<file path="src/rtl/mul_share_pkg.sv">
// mul_share_pkg: shared types and constants for the two-client multiplier
// sequencer. Holds the controller state encoding, the default datapath
// width and the requester index constants used to address grant vectors.
package mul_share_pkg;

  localparam int WIDTH_DEF = 16;

  // Bit positions of each requester inside two-bit grant/request vectors.
  localparam int REQ0 = 0;
  localparam int REQ1 = 1;

  typedef enum logic [2:0] {
    IDLE  = 3'd0,
    LOADA = 3'd1,
    LOADB = 3'd2,
    ADD   = 3'd3,
    DONE  = 3'd4
  } state_t;

endpackage

</file>
<file path="src/rtl/mul_share_ctrl_rr_arb2.sv">
// rr_arb2: two-way round-robin arbiter.
// Ports:
//   clk, rst_n : clock, asynchronous active-low reset
//   req[1:0]   : request vector (bit 0 = requester 0)
//   advance    : accept the current grant and move the last-grant pointer
//   gnt[1:0]   : one-hot combinational grant (zero when nothing requests)
// The pointer resets to "requester 1 granted last" so requester 0 wins the
// first contended arbitration.
module rr_arb2 (
  input  logic       clk,
  input  logic       rst_n,
  input  logic [1:0] req,
  input  logic       advance,
  output logic [1:0] gnt
);

  logic last_r;

  // Grant selection: a lone request wins; on a tie the side not served last wins.
  always_comb begin
    gnt = 2'b00;
    case (req)
      2'b01:   gnt = 2'b01;
      2'b10:   gnt = 2'b10;
      2'b11:   gnt = last_r ? 2'b01 : 2'b10;
      default: gnt = 2'b00;
    endcase
  end

  // Last-grant pointer, updated only when a grant is actually taken.
  always_ff @(posedge clk or negedge rst_n) begin
    if (!rst_n) begin
      last_r <= 1'b1;
    end else if (advance && (gnt != 2'b00)) begin
      last_r <= gnt[1];
    end else begin
      last_r <= last_r;
    end
  end

endmodule

</file>
<file path="src/rtl/mul_share_ctrl.sv">
// mul_share_ctrl: shares one repeated-addition multiplier datapath between
// two requesters. Arbitrates round-robin, loads the winner's operands over
// the single data bus, iterates P <= P + A / B <= B - 1 until B == 0 and
// returns the product with a one-cycle done pulse.
// Ports:
//   clk, rst_n               : clock, asynchronous active-low reset
//   req0/a0/b0, req1/a1/b1   : requester request level and operands
//   gnt0, gnt1               : one-hot grant, held for the whole operation
//   done0, done1             : one-cycle completion pulse to the granted side
//   result                   : product, valid while a done pulse is high
//   busy                     : high whenever the controller is not idle
//   dp_data_in, dp_ld*/clrP/decB : datapath data bus and controls
//   dp_eqz, dp_result        : datapath B==0 flag and P register
module mul_share_ctrl
  import mul_share_pkg::*;
#(
  parameter int WIDTH = WIDTH_DEF
) (
  input  logic             clk,
  input  logic             rst_n,
  input  logic             req0,
  input  logic [WIDTH-1:0] a0,
  input  logic [WIDTH-1:0] b0,
  input  logic             req1,
  input  logic [WIDTH-1:0] a1,
  input  logic [WIDTH-1:0] b1,
  output logic             gnt0,
  output logic             gnt1,
  output logic             done0,
  output logic             done1,
  output logic [WIDTH-1:0] result,
  output logic             busy,
  output logic [WIDTH-1:0] dp_data_in,
  output logic             dp_ldA,
  output logic             dp_ldB,
  output logic             dp_ldP,
  output logic             dp_clrP,
  output logic             dp_decB,
  input  logic             dp_eqz,
  input  logic [WIDTH-1:0] dp_result
);

  state_t     state_r;
  state_t     state_s;
  logic [1:0] gnt_r;
  logic [1:0] arb_gnt;
  logic       arb_advance;

  // Arbitration only happens while idle; requests arriving while busy wait.
  assign arb_advance = (state_r == IDLE);

  rr_arb2 u_arb (
    .clk     (clk),
    .rst_n   (rst_n),
    .req     ({req1, req0}),
    .advance (arb_advance),
    .gnt     (arb_gnt)
  );

  // State register.
  always_ff @(posedge clk or negedge rst_n) begin
    if (!rst_n) begin
      state_r <= IDLE;
    end else begin
      state_r <= state_s;
    end
  end

  // Grant register: captured on leaving IDLE, cleared when DONE exits.
  always_ff @(posedge clk or negedge rst_n) begin
    if (!rst_n) begin
      gnt_r <= 2'b00;
    end else if (state_r == IDLE) begin
      gnt_r <= arb_gnt;
    end else if (state_r == DONE) begin
      gnt_r <= 2'b00;
    end else begin
      gnt_r <= gnt_r;
    end
  end

  // Next-state and Moore output decode; operand mux follows the held grant.
  always_comb begin
    state_s    = state_r;
    dp_data_in = {WIDTH{1'b0}};
    dp_ldA     = 1'b0;
    dp_ldB     = 1'b0;
    dp_ldP     = 1'b0;
    dp_clrP    = 1'b0;
    dp_decB    = 1'b0;
    done0      = 1'b0;
    done1      = 1'b0;
    result     = {WIDTH{1'b0}};
    case (state_r)
      IDLE: begin
        if (arb_gnt != 2'b00) begin
          state_s = LOADA;
        end else begin
          state_s = IDLE;
        end
      end
      LOADA: begin
        dp_data_in = gnt_r[REQ1] ? a1 : a0;
        dp_ldA     = 1'b1;
        state_s    = LOADB;
      end
      LOADB: begin
        dp_data_in = gnt_r[REQ1] ? b1 : b0;
        dp_ldB     = 1'b1;
        dp_clrP    = 1'b1;
        state_s    = ADD;
      end
      ADD: begin
        // eqz comes straight from the B register, so B == 0 on entry
        // (zero multiplier) exits after a single ADD cycle with P = 0.
        if (dp_eqz) begin
          state_s = DONE;
        end else begin
          dp_ldP  = 1'b1;
          dp_decB = 1'b1;
          state_s = ADD;
        end
      end
      DONE: begin
        done0   = gnt_r[REQ0];
        done1   = gnt_r[REQ1];
        result  = dp_result;
        state_s = IDLE;
      end
      default: begin
        state_s = IDLE;
      end
    endcase
  end

  assign busy = (state_r != IDLE);
  assign gnt0 = gnt_r[REQ0];
  assign gnt1 = gnt_r[REQ1];

endmodule
</file>
<file path="config.mk">
export PLATFORM = asap7
export DESIGN_NAME = mul_share_ctrl
export DESIGN_NICKNAME = d
export VERILOG_FILES = /design/src/rtl/mul_share_pkg.sv /design/src/rtl/mul_share_ctrl_rr_arb2.sv /design/src/rtl/mul_share_ctrl.sv
export SDC_FILE = /design/constraint.sdc
export NUM_CORES = 1
export LEC_CHECK = 0
export ABC_AREA = 1
export BUFFER_PORTS_ARGS = -buffer_cell BUFx2_ASAP7_75t_R
export CAP_MARGIN = 20
export CORE_ASPECT_RATIO = 1.1
export CORE_MARGIN = 1.5
export CORE_UTILIZATION = 40
export CORNER = TC
export DETAILED_ROUTE_END_ITERATION = 12
export HOLD_SLACK_MARGIN = 6.0
export MAX_ROUTING_LAYER = M5
export PLACE_DENSITY = 0.85
export SLEW_MARGIN = 40
export SYNTH_ARGS = -nofsm -noshare
export SYNTH_HDL_FRONTEND = slang
export SYNTH_SLANG_ARGS = --single-unit
</file>
<file path="constraint.sdc">
# times in ps, capacitances in fF
create_clock -name clk -period 193 [get_ports clk]
set_input_delay 9.65 -clock clk [delete_from_list [all_inputs] [get_ports clk]]
set_output_delay 9.65 -clock clk [all_outputs]
set_load 1 [all_outputs]
</file>
## After elaboration in Yosys (flattened, before gate mapping)

Index checks and enable logic that the tools add are counted.

- Logic and storage cells: 32
- Bits in registers: 6
- Bits of input ports: 85

- Reductions and logical operators: 5
- Equal/unequal tests: 7
- Mux-type cells: 17

Operators with widths:

| operator | count |
|---|---|
| $mux 16 | 3 |
| $pmux 16 s2 | 1 |
| $pmux 3 s4 | 1 |
| $mux 1 | 7 |
| $eq 3x2->1 const B | 2 |
| $mux 2 | 3 |
| $pmux 2 s3 | 1 |
| $eq 2x2->1 const B | 2 |
| $reduce_bool 2->1 | 2 |
| $eq 3x1->1 const B | 1 |
| $eq 3x3->1 const B | 1 |
| $logic_not 3->1 | 1 |
| $mux 3 | 1 |
| $reduce_bool 3->1 | 1 |
| $eq 2x1->1 const B | 1 |
| $logic_and 1x1->1 | 1 |

## Logic depth before layout (Yosys ltp)

Gate-level depths: netlist (run 1).

- Depth in word-level cells: 5
- Depth in mapped cells: 7
- Gate-level depth less buffers: 5

## Modules after synthesis

Synthesis (run 1) repeated with hierarchy kept, for this count alone.

- Cells, all modules: 217
- Area, all modules: 21.680 µm²

By module, submodules not included:

| module | seq. area each (µm²) | area an instance (µm²) | instances | cells an instance |
|---|---|---|---|---|
| mul_share_ctrl | 1.895 | 20.456 | 1 | 207 |
| rr_arb2 | 0.379 | 1.225 | 1 | 10 |

## Worst setup path after synthesis (run 1)

No wires, ideal clock.

- Path type: flip-flop to output port
- Start point: register state_r[2]
- End point: output dp_data_in[10]
- Slack: -17.7 ps
- Data arrival time: 201.0 ps
- Buffers on the path: 1
- Required time: 183.4 ps
- Cell stages (with the launch flop): 6
- Cells stage by stage: DFFASRHQNx1 INVx2 NOR3x2 BUFx12f NAND2x1 NAND2x2

- Cells in the longest elaborated chain, start to end: 2
- Elaborated cells between the ends (all ways): 3
- Classes of those cells: eq/ne: 2; mux: 1

RTL lines:

| what | RTL line | source |
|---|---|---|
| start, declared | mul_share_ctrl.sv:43 | `state_t state_r;` |
| start signal, assigned | mul_share_ctrl.sv:65 | `state_r <= state_s;` |
| $eq 3x2->1 or $eq 3x1->1 (tied branches) | mul_share_ctrl.sv:94 | `case (state_r)` |
| $pmux 16 s2 (*) | mul_share_ctrl.sv:94 |  |
| end, declared | mul_share_ctrl.sv:33 | `output logic [WIDTH-1:0] dp_data_in,` |

Mark *: on every way between the ends. The rest lies on a longest branch, timed or not.

## Worst setup path after layout (run 1)

- Start point: register gnt_r[1]
- End point: output dp_data_in[13]

- Cells in the longest elaborated chain, start to end: 2
- Elaborated cells between the ends (all ways): 3
- Classes of those cells: mux: 3

RTL lines:

| what | RTL line | source |
|---|---|---|
| start, declared | mul_share_ctrl.sv:45 | `logic [1:0] gnt_r;` |
| start signal, assigned | mul_share_ctrl.sv:74 | `gnt_r <= arb_gnt;` |
| start signal, assigned | mul_share_ctrl.sv:78 | `gnt_r <= gnt_r;` |
| $mux 16, on equally long branches | mul_share_ctrl.sv:108, mul_share_ctrl.sv:103 |  |
| $pmux 16 s2 (*) | mul_share_ctrl.sv:94 |  |

Marks and branches as above.

==> results of run 1 <==
## cell usage in the layout (no fill, tap or decap), drive strengths merged
cell type	n
AND3	4
TIEHI	6
OAI22	1
AND4	1
AND2	19
INV	26
OAI21	18
BUF	164
DFFASRHQN	6
NOR3	2
AO21	2
NAND3	1
NOR2	3
NAND2	119
AOI21	1
## Yosys cell counts
cell                     count
NOR2x2_ASAP7_75t_R           1
NAND3x2_ASAP7_75t_R          1
NOR2x1_ASAP7_75t_R           2
INVx1_ASAP7_75t_R           22
BUFx3_ASAP7_75t_R            1
AOI21x1_ASAP7_75t_R          1
OAI21x1_ASAP7_75t_R         18
INVx2_ASAP7_75t_R            2
NOR3x2_ASAP7_75t_R           1
NAND2x2_ASAP7_75t_R         20
BUFx6f_ASAP7_75t_R           1
AND2x2_ASAP7_75t_R          19
NAND2x1_ASAP7_75t_R         99
NOR3x1_ASAP7_75t_R           1
AND4x1_ASAP7_75t_R           1
BUFx12f_ASAP7_75t_R          6
BUFx4f_ASAP7_75t_R           4
BUFx2_ASAP7_75t_R            2
TIEHIx1_ASAP7_75t_R          1
AO21x1_ASAP7_75t_R           2
INVx4_ASAP7_75t_R            1
AND3x4_ASAP7_75t_R           1
INVx5_ASAP7_75t_R            1
DFFASRHQNx1_ASAP7_75t_R      6
OAI22x1_ASAP7_75t_R          1
## per-layer routing
layer / wire length [um] / up-vias
M7: 0 / -
M6: 0 / 0
M5: 80 / 0
M4: 68 / 82
M3: 359 / 162
M2: 219 / 1112
M1: - / 947
## cell type report
| cell class | instances | area (um^2) |
|---|---|---|
| Multi-Input combinational cell | 171 | 20.4 |
| Fill cell | 288 | 15.1 |
| Clock buffer | 3 | 0.219 |
| Tie cell | 6 | 0.262 |
| Sequential cell | 6 | 2.27 |
| Timing Repair Buffer | 161 | 15.3 |
| Tap cell | 58 | 1.69 |
| Inverter | 26 | 1.40 |
## report_power, final
part           internal [mW]  switching, mW
registers             0.0588         0.0116
logic                  0.488          0.527
clock network         0.0157         0.0123
## critical path, stage by stage (launching register included)
cell and delay [ps]:
DFFASRHQNx1_ASAP7_75t_R 64, BUFx3_ASAP7_75t_R 27, BUFx12f_ASAP7_75t_R 21, NAND2x2_ASAP7_75t_R 19, OAI21x1_ASAP7_75t_R 16, NAND2x2_ASAP7_75t_R 17
NAND2x2_ASAP7_75t_R 9, BUFx2_ASAP7_75t_R 19
## stage by stage
| step | setup TNS [ps] | worst slack (ps) | instance area, um^2 | utilization [%] | std cells |
|---|---|---|---|---|---|
| 2_1_floorplan | -251 | -16.5 | 24.6 | - | 220 |
| 3_3_place_gp | -661 | -20.6 | 34.9 | 61.5 | 408 |
| 3_5_place_dp | -732 | -23.9 | 34.9 | 61.5 | 408 |
| 4_1_cts | -1805 | -55.1 | 39.6 | 69.9 | 426 |
| 5_1_grt | -2159 | -58.4 | 41.5 | 73.3 | 431 |
| 6_report | -1816 | -54.6 | 41.5 | 73.3 | 431 |
## registers in the layout, indices dropped and copies added, names as in the netlist
name          flops
state_r           3
u_arb.last_r      1
gnt_r             2
## cell families (layout without fill, tap and decap cells)
group,after synthesis,after routing
compound gates,22,22
buf+inv,40,190
flops,6,6
other cells,1,6
simple gates,146,149
## final timing paths
path,cells past startpoint,slack (ps),endpoint
min,4,8,gnt_r[0]
max in group asynchronous,4,150,u_arb.last_r
max,7,-55,dp_data_in[13]
min in group asynchronous,4,16,gnt_r[0]
max reg2reg,6,-15,u_arb.last_r
min reg2reg,1,59,gnt_r[0]
## repair_timing
item,in CTS,in global routing
hold buffers,5,0
pin swaps,14,25
resized for setup,73,43
hold endpoints to repair,8,0
setup endpoints to repair,44,46
setup buffers,6,6
gates cloned,4,1
==> out/qor.yml, run 1 <==
groute.usage.overall_pct: 10.1
dp.final_hpwl_um: 585
drtIter0Drc: 27
num_vias: 2303
drtAntennaViolNets: 0
drt_first_pass_iters: 2
synthesis.instances: 215
grt_util_m4_pct: 2.66
vdd_ir_drop_max_v: 0.00749
ios: 127
type_of_the_worst_setup_path: "reg2out"
worst-path-max-fanout: 17
synth.lib_cells_used.distinct: 25
synthDominantAreaCellType: "NAND2x1_ASAP7_75t_R"
floorplan.initialDensity_pct: 40.9
mappedNetlistArea_um2: 23.2
detail_route.drc_violations: 0
insertedDiodeCount: 0
leakagePower_nw: 43.8
synth-warning-count: 1
area_fraction_in_compound_gates_after_synthesis_pct: 11.0
post_synth_fa_ha_maj_area_fraction_pct: 0
cts_inserted_buffers: 3
yosys.area.top_type_share_pct: 37.4
cap_viol_max_count: 0
timing_worst_slew_pin_value_ps: 51.9
final_hold_viol_count: 0
min-delay-path-class: "in2reg"
fp.dieArea_um2: 113
design.final.nets: 460
std_cell_rows: 29
global_route_wire_length_before_repair_um: 1110
min_delay_startpoint: "req1"
timing.final.crit_period_ps: 248
worst_setup_path_start_kind: "register"
worstReg2RegStart: "state_r[2]"
cp-startpoint: "gnt_r[1]"
grt-ovfl-total: 0
globalRoutem3Util_pct: 16.2
global_route.peak_usage_layer: "M3"
dieWidth_um: 10.3
number_of_global_route_vias_before_repair: 2478
cp_data_required_time_ps: 183
violated_checks: "negative setup slack"
layout_cell_share_with_drive_strength_beyond_1_pct: 65.4
finalClockSkew_ps: 1.37
setup_slack_ps: -54.6
cellPowerDensity_nw_per_um2: 26800
htree_levels: 1
ratio_of_final_minimum_period_to_clock_period_pct: 128
max-slew-margin-rel_pct: 83.8
coreArea_um2: 56.7
clock.fmax_ghz: 4.04
port-buffer-count: 126
cts.sink_count: 6
netlist_top_cells_area: "NAND2x1_ASAP7_75t_R (37%), NAND2x2_ASAP7_75t_R (13%), DFFASRHQNx1_ASAP7_75t_R (9.8%)"
number_of_synthesized_register_bits: 6
clk_transition_reported_paths_ps: 12
cts_root_buffer: "BUFx2_ASAP7_75t_R"
finalPower_mw: 1.11
detail_route.wirelength_um: 728
synth_comb_area_leader: "simple AND/OR/NAND/NOR gates"
global_placement_routability_congestion: 0.552
seq_area_frac_synth_pct: 9.82
cp.arrival_ps: 238
setup_viol_count_final: 43
longest_clk_path_bufs: 2
dieHeight_um: 11.0
syn-mean-instance-area_um2: 0.108
routed_via_density: 5.34
maxSlewViolCount: 0
route.detailed.wl_per_inst_um: 1.69
worst_skew_pair_latency_ps: 36
finalHoldWorstSlack_ps: 7.91
worst_setup_path_end_kind: "output port"
outcome: "complete, but fails checks"
post_synth_xor_area_fraction_pct: 0
area_delta_synth_final_pct: 79.3
grt_setup_unrepaired: "true"
tritoncts_clock_tree: "built"
groute.layer.m2.usage_pct: 13.8
post_synth_and_or_nand_nor_area_fraction_pct: 63.1
pin_count_of_the_biggest_net_entering_global_routing: 19
Power figures use the tool's default switching activity.
==> inputs of run 2 (changes only) <==
Settings changed: CELL_PAD_IN_SITES_DETAIL_PLACEMENT set to 1, CELL_PAD_IN_SITES_GLOBAL_PLACEMENT set to 1, CORE_UTILIZATION 40 to 27, CTS_CLUSTER_SIZE set to 20, PLACE_DENSITY 0.85 to 0.83.
==> out/qor.yml, run 2 (synthesis results as in run 1) <==
flip_flop_count_of_the_largest_register_after_layout: 3  # unchanged
post_dp_cell_area_um2: 35.2  # +1.0%
outcome: "complete, but fails checks"
clk_transition_reported_paths_ps: 14  # +2 ps
largestRegisters: "state_r: 3 flops, gnt_r: 2 flops, u_arb.last_r: 1 flops"
num_vias: 2303  # unchanged
sequential_share_of_power_pct: 6.2  # about the same
dieHeight_um: 12.7  # +16%
std_cell_rows: 35  # +21%
groute.usage.overall_pct: 8.59  # -1.5 points
clock.fmax_ghz: 3.98  # -1.4%
final_hold_viol_count: 0  # unchanged
global_route_wire_length_before_repair_um: 1250  # +12%
longest_clk_path_bufs: 2  # unchanged
finalClockSkew_ps: 1.62  # +0.254 ps
ratio_of_final_minimum_period_to_clock_period_pct: 130  # +1.8 points
timing_worst_slew_pin_value_ps: 50.0  # -1.89 ps
wl_m3_um: 388  # +8.1%
power.combinational.fraction_pct: 91.1  # about the same
worst-path-max-fanout: 14  # -3
number_of_global_route_vias_before_repair: 2591  # +4.6%
dp.final_hpwl_um: 676  # +16%
htree_levels: 1  # unchanged
post-route-util_pct: 49.3  # -24 points
worst_skew_pair_latency_ps: 37  # about the same
insertedDiodeCount: 0  # unchanged
netSwitchingPower_uw: 559  # +1.5%
detail_route.wirelength_um: 834  # +15%
cellPowerDensity_nw_per_um2: 27700  # +3.1%
layout_commonest_cell: "BUFx2_ASAP7_75t_R"
pin_count_of_the_biggest_net_entering_global_routing: 19  # unchanged
setup_slack_ps: -58.0  # -3.39 ps
maxSlewViolCount: 0  # unchanged
coreArea_um2: 83.2  # +47%
cell_internal_pwr_uw: 576  # +2.3%
port-buffer-count: 126  # unchanged
final_design_area_no_fill_um2: 41.0  # -1.2%
clockPowerShare_pct: 2.7  # +0.2 points
layout_cell_share_with_drive_strength_beyond_1_pct: 64.8  # -0.63 points
cts_root_buffer: "BUFx2_ASAP7_75t_R"
routedLengthm2_um: 271  # +24%
worst_setup_path_start_kind: "register"
registers.top_by_ff_count: "state_r"
violated_checks: "negative setup slack"
worst_setup_path_end_kind: "output port"
type_of_the_worst_setup_path: "reg2out"
cap_viol_max_count: 0  # unchanged
cp.arrival_ps: 241  # +3 ps
p_sw_share_pct: 49.3  # -0.18 points
ios: 127  # unchanged
drtIter0Drc: 8  # -70%
pre_cts_slack_ps: -17.8  # +6.13 ps
min-delay-path-class: "in2reg"
drt_first_pass_iters: 2  # unchanged
cp_data_required_time_ps: 183  # about the same
route.detailed.wl_per_inst_um: 1.89  # +12%
area_delta_synth_final_pct: 77.3
timing.final.crit_period_ps: 251  # +3.39 ps
leakagePower_nw: 41.4  # -5.6%
setup_viol_count_final: 44  # +2.3%
finalHoldWorstSlack_ps: 7.78  # -0.130 ps
grt-ovfl-total: 0  # unchanged
wl_m4_um: 63  # -7.4%
dieWidth_um: 11.8  # +15%
grt_setup_unrepaired: "true"
design.final.nets: 459  # -0.22%
fp.dieArea_um2: 150  # +34%
tns_setup_ps: -1766  # +50.6 ps
cts.sink_count: 6  # unchanged
cts_inserted_buffers: 3  # unchanged
routed_via_density: 5.21  # -2.5%
detail_route.drc_violations: 0  # unchanged
vdd_ir_drop_max_v: 0.00557  # -26%
global_placement_routability_congestion: 0.532  # -3.7%
tritoncts_clock_tree: "built"
floorplan.initialDensity_pct: 27.8  # -13 points
layout_common_cells: "BUFx2_ASAP7_75t_R (106), NAND2x1_ASAP7_75t_R (73), NAND2x2_ASAP7_75t_R (46)"
fillerInstances: 633  # +120%
drtAntennaViolNets: 0  # unchanged
max-slew-margin-rel_pct: 84.4  # +0.59 points
[run 2: cell count changes in the layout (fill, tap and decap cells not counted), sizes merged]
cell  change
INV       +1
BUF       -1
AND3      -1
[run 2: metrics by stage]
step / instances / power [mW]
CTS: 437 / 1.10
global placement: 420 / 0.875
floorplan: 220 / 0.729
global route: 442 / 1.19
detailed placement: 420 / 0.885
finish: 442 / 1.14
[run 2: routing by layer]
| metal | track usage [%] | vias up | part of all wire (%) |
|---|---|---|---|
| M1 | - | 944 | - |
| M6 | - | 0 | 0 |
| M4 | 1.61 | 93 | 7.6 |
| M2 | 12.1 | 1124 | 32 |
| M3 | 13.7 | 142 | 47 |
| M7 | - | - | 0 |
| M5 | 4.72 | 0 | 13 |
[run 2: what timing repair did]
action                     4_1_cts  5_1_grt
setup endpoints to repair       41       45
pin swaps                       25        9
resized for setup               87       13
hold buffers                     5        0
setup buffers                    6        3
hold endpoints to repair         8        0
gates cloned                     4        2
[run 2: critical path: stages (launching register included)]
cell,delay [ps]
DFFASRHQNx1_ASAP7_75t_R,69
BUFx5_ASAP7_75t_R,43
NAND2x1_ASAP7_75t_R,25
OAI21x1_ASAP7_75t_R,19
NAND2x2_ASAP7_75t_R,17
NAND2x2_ASAP7_75t_R,9
BUFx2_ASAP7_75t_R,19
[run 2: final timing paths]
check                                start             end  slack, ps  cells past startpoint
worst max-delay path              gnt_r[1]  dp_data_in[13]        -58                      6
worst min-delay path                  req1        gnt_r[0]          8                      4
worst max register to register  state_r[2]    u_arb.last_r        -19                      6
worst min register to register    gnt_r[0]        gnt_r[0]         59                      1
max in group asynchronous            rst_n    u_arb.last_r        150                      4
min in group asynchronous            rst_n        gnt_r[0]         13                      4
[run 2: power groups by stage]
stage / Clock, mW / Combinational, mW / Sequential, mW
after detailed placement: 0 / 0.813 / 0.0724
after floorplan: 0 / 0.656 / 0.0734
after global placement: 0 / 0.804 / 0.0718
after CTS: 0.0307 / 0.994 / 0.0702
final: 0.0302 / 1.03 / 0.0707
after global routing: 0.0320 / 1.09 / 0.0720
[run 2: cell type report]
cell class	count	area, um^2	share of cell area, %
timing repair inverter	1	0.117	0.284
multi-input combinational	170	19.7	48.0
sequential	6	2.27	5.54
tap	70	2.04	4.97
inverter	26	1.33	3.23
timing repair buffer	160	15.1	36.8
clock buffer	3	0.219	0.533
tie	6	0.262	0.639
==> inputs of run 3 (changes only) <==
Settings changed: PLACE_DENSITY 0.83 to unset, PLACE_DENSITY_LB_ADDON set to 0.25.
==> out/qor.yml, run 3 (synthesis results as in run 1) <==
floorplan.initialDensity_pct: 27.8  # unchanged
finalClockSkew_ps: 1.53  # -0.0937 ps
global_placement_routability_congestion: 0.529  # -0.58%
crit_path_cell_trace: "BUFx6f > BUFx6f > NAND2x1 > OAI21x1 > NAND2x2 > NAND2x2 > BUFx2"
ratio_of_final_minimum_period_to_clock_period_pct: 126  # -3.6 points
cp.arrival_ps: 234  # -7 ps
tns_setup_ps: -1783  # -17.3 ps
worst_setup_path_end_kind: "output port"
cts.sink_count: 6  # unchanged
outcome: "complete, but fails checks"
dieHeight_um: 12.7  # unchanged
longest_clk_path_bufs: 2  # unchanged
cap_viol_max_count: 0  # unchanged
routed_via_density: 5.08  # -2.5%
layout_common_cells: "BUFx2_ASAP7_75t_R (106), NAND2x1_ASAP7_75t_R (84), BUFx6f_ASAP7_75t_R (43)"
num_vias: 2285  # -0.78%
finalHoldWorstSlack_ps: 8.32  # +0.542 ps
area_occupied_by_multi_input_gates_um2: 19.7  # about the same
critical-path-slowest-cell: "DFFASRHQNx1_ASAP7_75t_R"
drtAntennaViolNets: 0  # unchanged
htree_levels: 1  # unchanged
worst_setup_path_start_kind: "register"
max_stage_delay_ps: 59  # -10 ps
largestRegisters: "state_r: 3 flops, gnt_r: 2 flops, u_arb.last_r: 1 flops"
fillerInstances: 659  # +4.1%
grt_setup_unrepaired: "true"
vdd_ir_drop_max_v: 0.00552  # -0.79%
maxSlewViolCount: 0  # unchanged
tritoncts_clock_tree: "built"
pin_count_of_the_biggest_net_entering_global_routing: 19  # unchanged
ios: 127  # unchanged
detail_route.wirelength_um: 795  # -4.7%
leakagePower_nw: 44.2  # +6.8%
crit_path_max_delay_family: "buffers and inverters"
worst_skew_pair_latency_ps: 36  # about the same
drtIter0Drc: 7  # -1
std_cell_rows: 35  # unchanged
cts_root_buffer: "BUFx2_ASAP7_75t_R"
type_of_the_worst_setup_path: "reg2out"
flip_flop_count_of_the_largest_register_after_layout: 3  # unchanged
setup_viol_count_final: 46  # +4.5%
setup_slack_ps: -51.0  # +6.99 ps
groute.usage.overall_pct: 8.11  # -0.47 points
cellPowerDensity_nw_per_um2: 27100  # -1.9%
post-route-util_pct: 50.2  # +0.89 points
post_dp_cell_area_um2: 35.8  # +1.6%
worst-path-max-fanout: 11  # -3
insertedDiodeCount: 0  # unchanged
cp_data_required_time_ps: 183  # about the same
max-slew-margin-rel_pct: 85.5  # +1.1 points
registers.top_by_ff_count: "state_r"
layout_cell_share_with_drive_strength_beyond_1_pct: 62.9  # -1.9 points
layout_commonest_cell: "BUFx2_ASAP7_75t_R"
final_design_area_no_fill_um2: 41.8  # +1.8%
min-delay-path-class: "in2reg"
detail_route.drc_violations: 0  # unchanged
dieWidth_um: 11.8  # unchanged
route.detailed.wl_per_inst_um: 1.77  # -6.4%
violated_checks: "negative setup slack"
dp.final_hpwl_um: 637  # -5.8%
area_delta_synth_final_pct: 80.5
fp.dieArea_um2: 150  # unchanged
drt_first_pass_iters: 3  # +1
timing_worst_slew_pin_value_ps: 46.3  # -3.68 ps
register_area_um2: 2.27  # unchanged
clock.fmax_ghz: 4.10  # +2.9%
port-buffer-count: 126  # unchanged
timing.final.crit_period_ps: 244  # -6.99 ps
design.final.nets: 467  # +1.7%
global_route_wire_length_before_repair_um: 1190  # -4.2%
final_hold_viol_count: 0  # unchanged
coreArea_um2: 83.2  # unchanged
clk_transition_reported_paths_ps: 12  # -2 ps
cts_inserted_buffers: 3  # unchanged
number_of_global_route_vias_before_repair: 2496  # -3.7%
worstPathBufferInverterCount: 3  # +1
grt-ovfl-total: 0  # unchanged
==> run 3: worst reg2reg max path: cells and delay by family (launching register included) <==
kind	cells	stage delay, ps
AOI/OAI and AO/OA	1	10
buffers and inverters	5	102
DFF	1	60
and+or+nand+nor	2	32
==> run 3: path summary, 6_finish.rpt <==
check                            from              to  depth (start not counted)  slack (ps)
setup / recovery             gnt_r[1]  dp_data_in[11]                          7         -51
hold / removal                   req1        gnt_r[0]                          4           8
setup reg to reg           state_r[2]    u_arb.last_r                          8         -28
hold reg to reg              gnt_r[0]        gnt_r[0]                          1          58
max in group asynchronous       rst_n    u_arb.last_r                          4         151
min in group asynchronous       rst_n        gnt_r[1]                          4          15
==> run 3: layout make-up <==
class                           count  area share [%]
Clock buffer                        3           0.523
Inverter                           26            3.31
Multi-Input combinational cell    171            47.1
Sequential cell                     6            5.44
Tap cell                           70            4.88
Tie cell                            6           0.628
Timing Repair Buffer              168            38.1
==> run 3: metrics by stage <==
step | power (mW) | worst slack, ps | instances
global placement | 0.911 | -22.2 | 423
global route | 1.19 | -63.1 | 450
finish | 1.13 | -51.0 | 450
detailed placement | 0.914 | -24.4 | 423
floorplan | 0.729 | -16.5 | 220
CTS | 1.08 | -52.6 | 446
==> run 3: routing by layer <==
metal	share of wire, %	global-route usage, %	routed length, um	vias to the layer above
M7	0	-	0	-
M4	8.9	2.10	71	79
M1	-	-	-	961
M5	11	4.15	90	0
M6	0	-	0	0
M2	34	12.0	267	1105
M3	46	12.3	365	140
==> run 3: timing repair <==
action	4_1_cts	5_1_grt
resized for setup	48	44
setup buffers	13	6
setup endpoints to repair	44	46
pin swaps	10	20
cloned	2	1
endpoints found under the hold margin	8	0
hold buffers	5	0
==> run 3: power by group <==
part / total (mW) / leakage (nW) / switching [mW] / internal, mW
clock network: 0.0285 / 0.205 / 0.0127 / 0.0157
registers: 0.0707 / 1.00 / 0.0119 / 0.0588
logic: 1.04 / 43.0 / 0.526 / 0.509
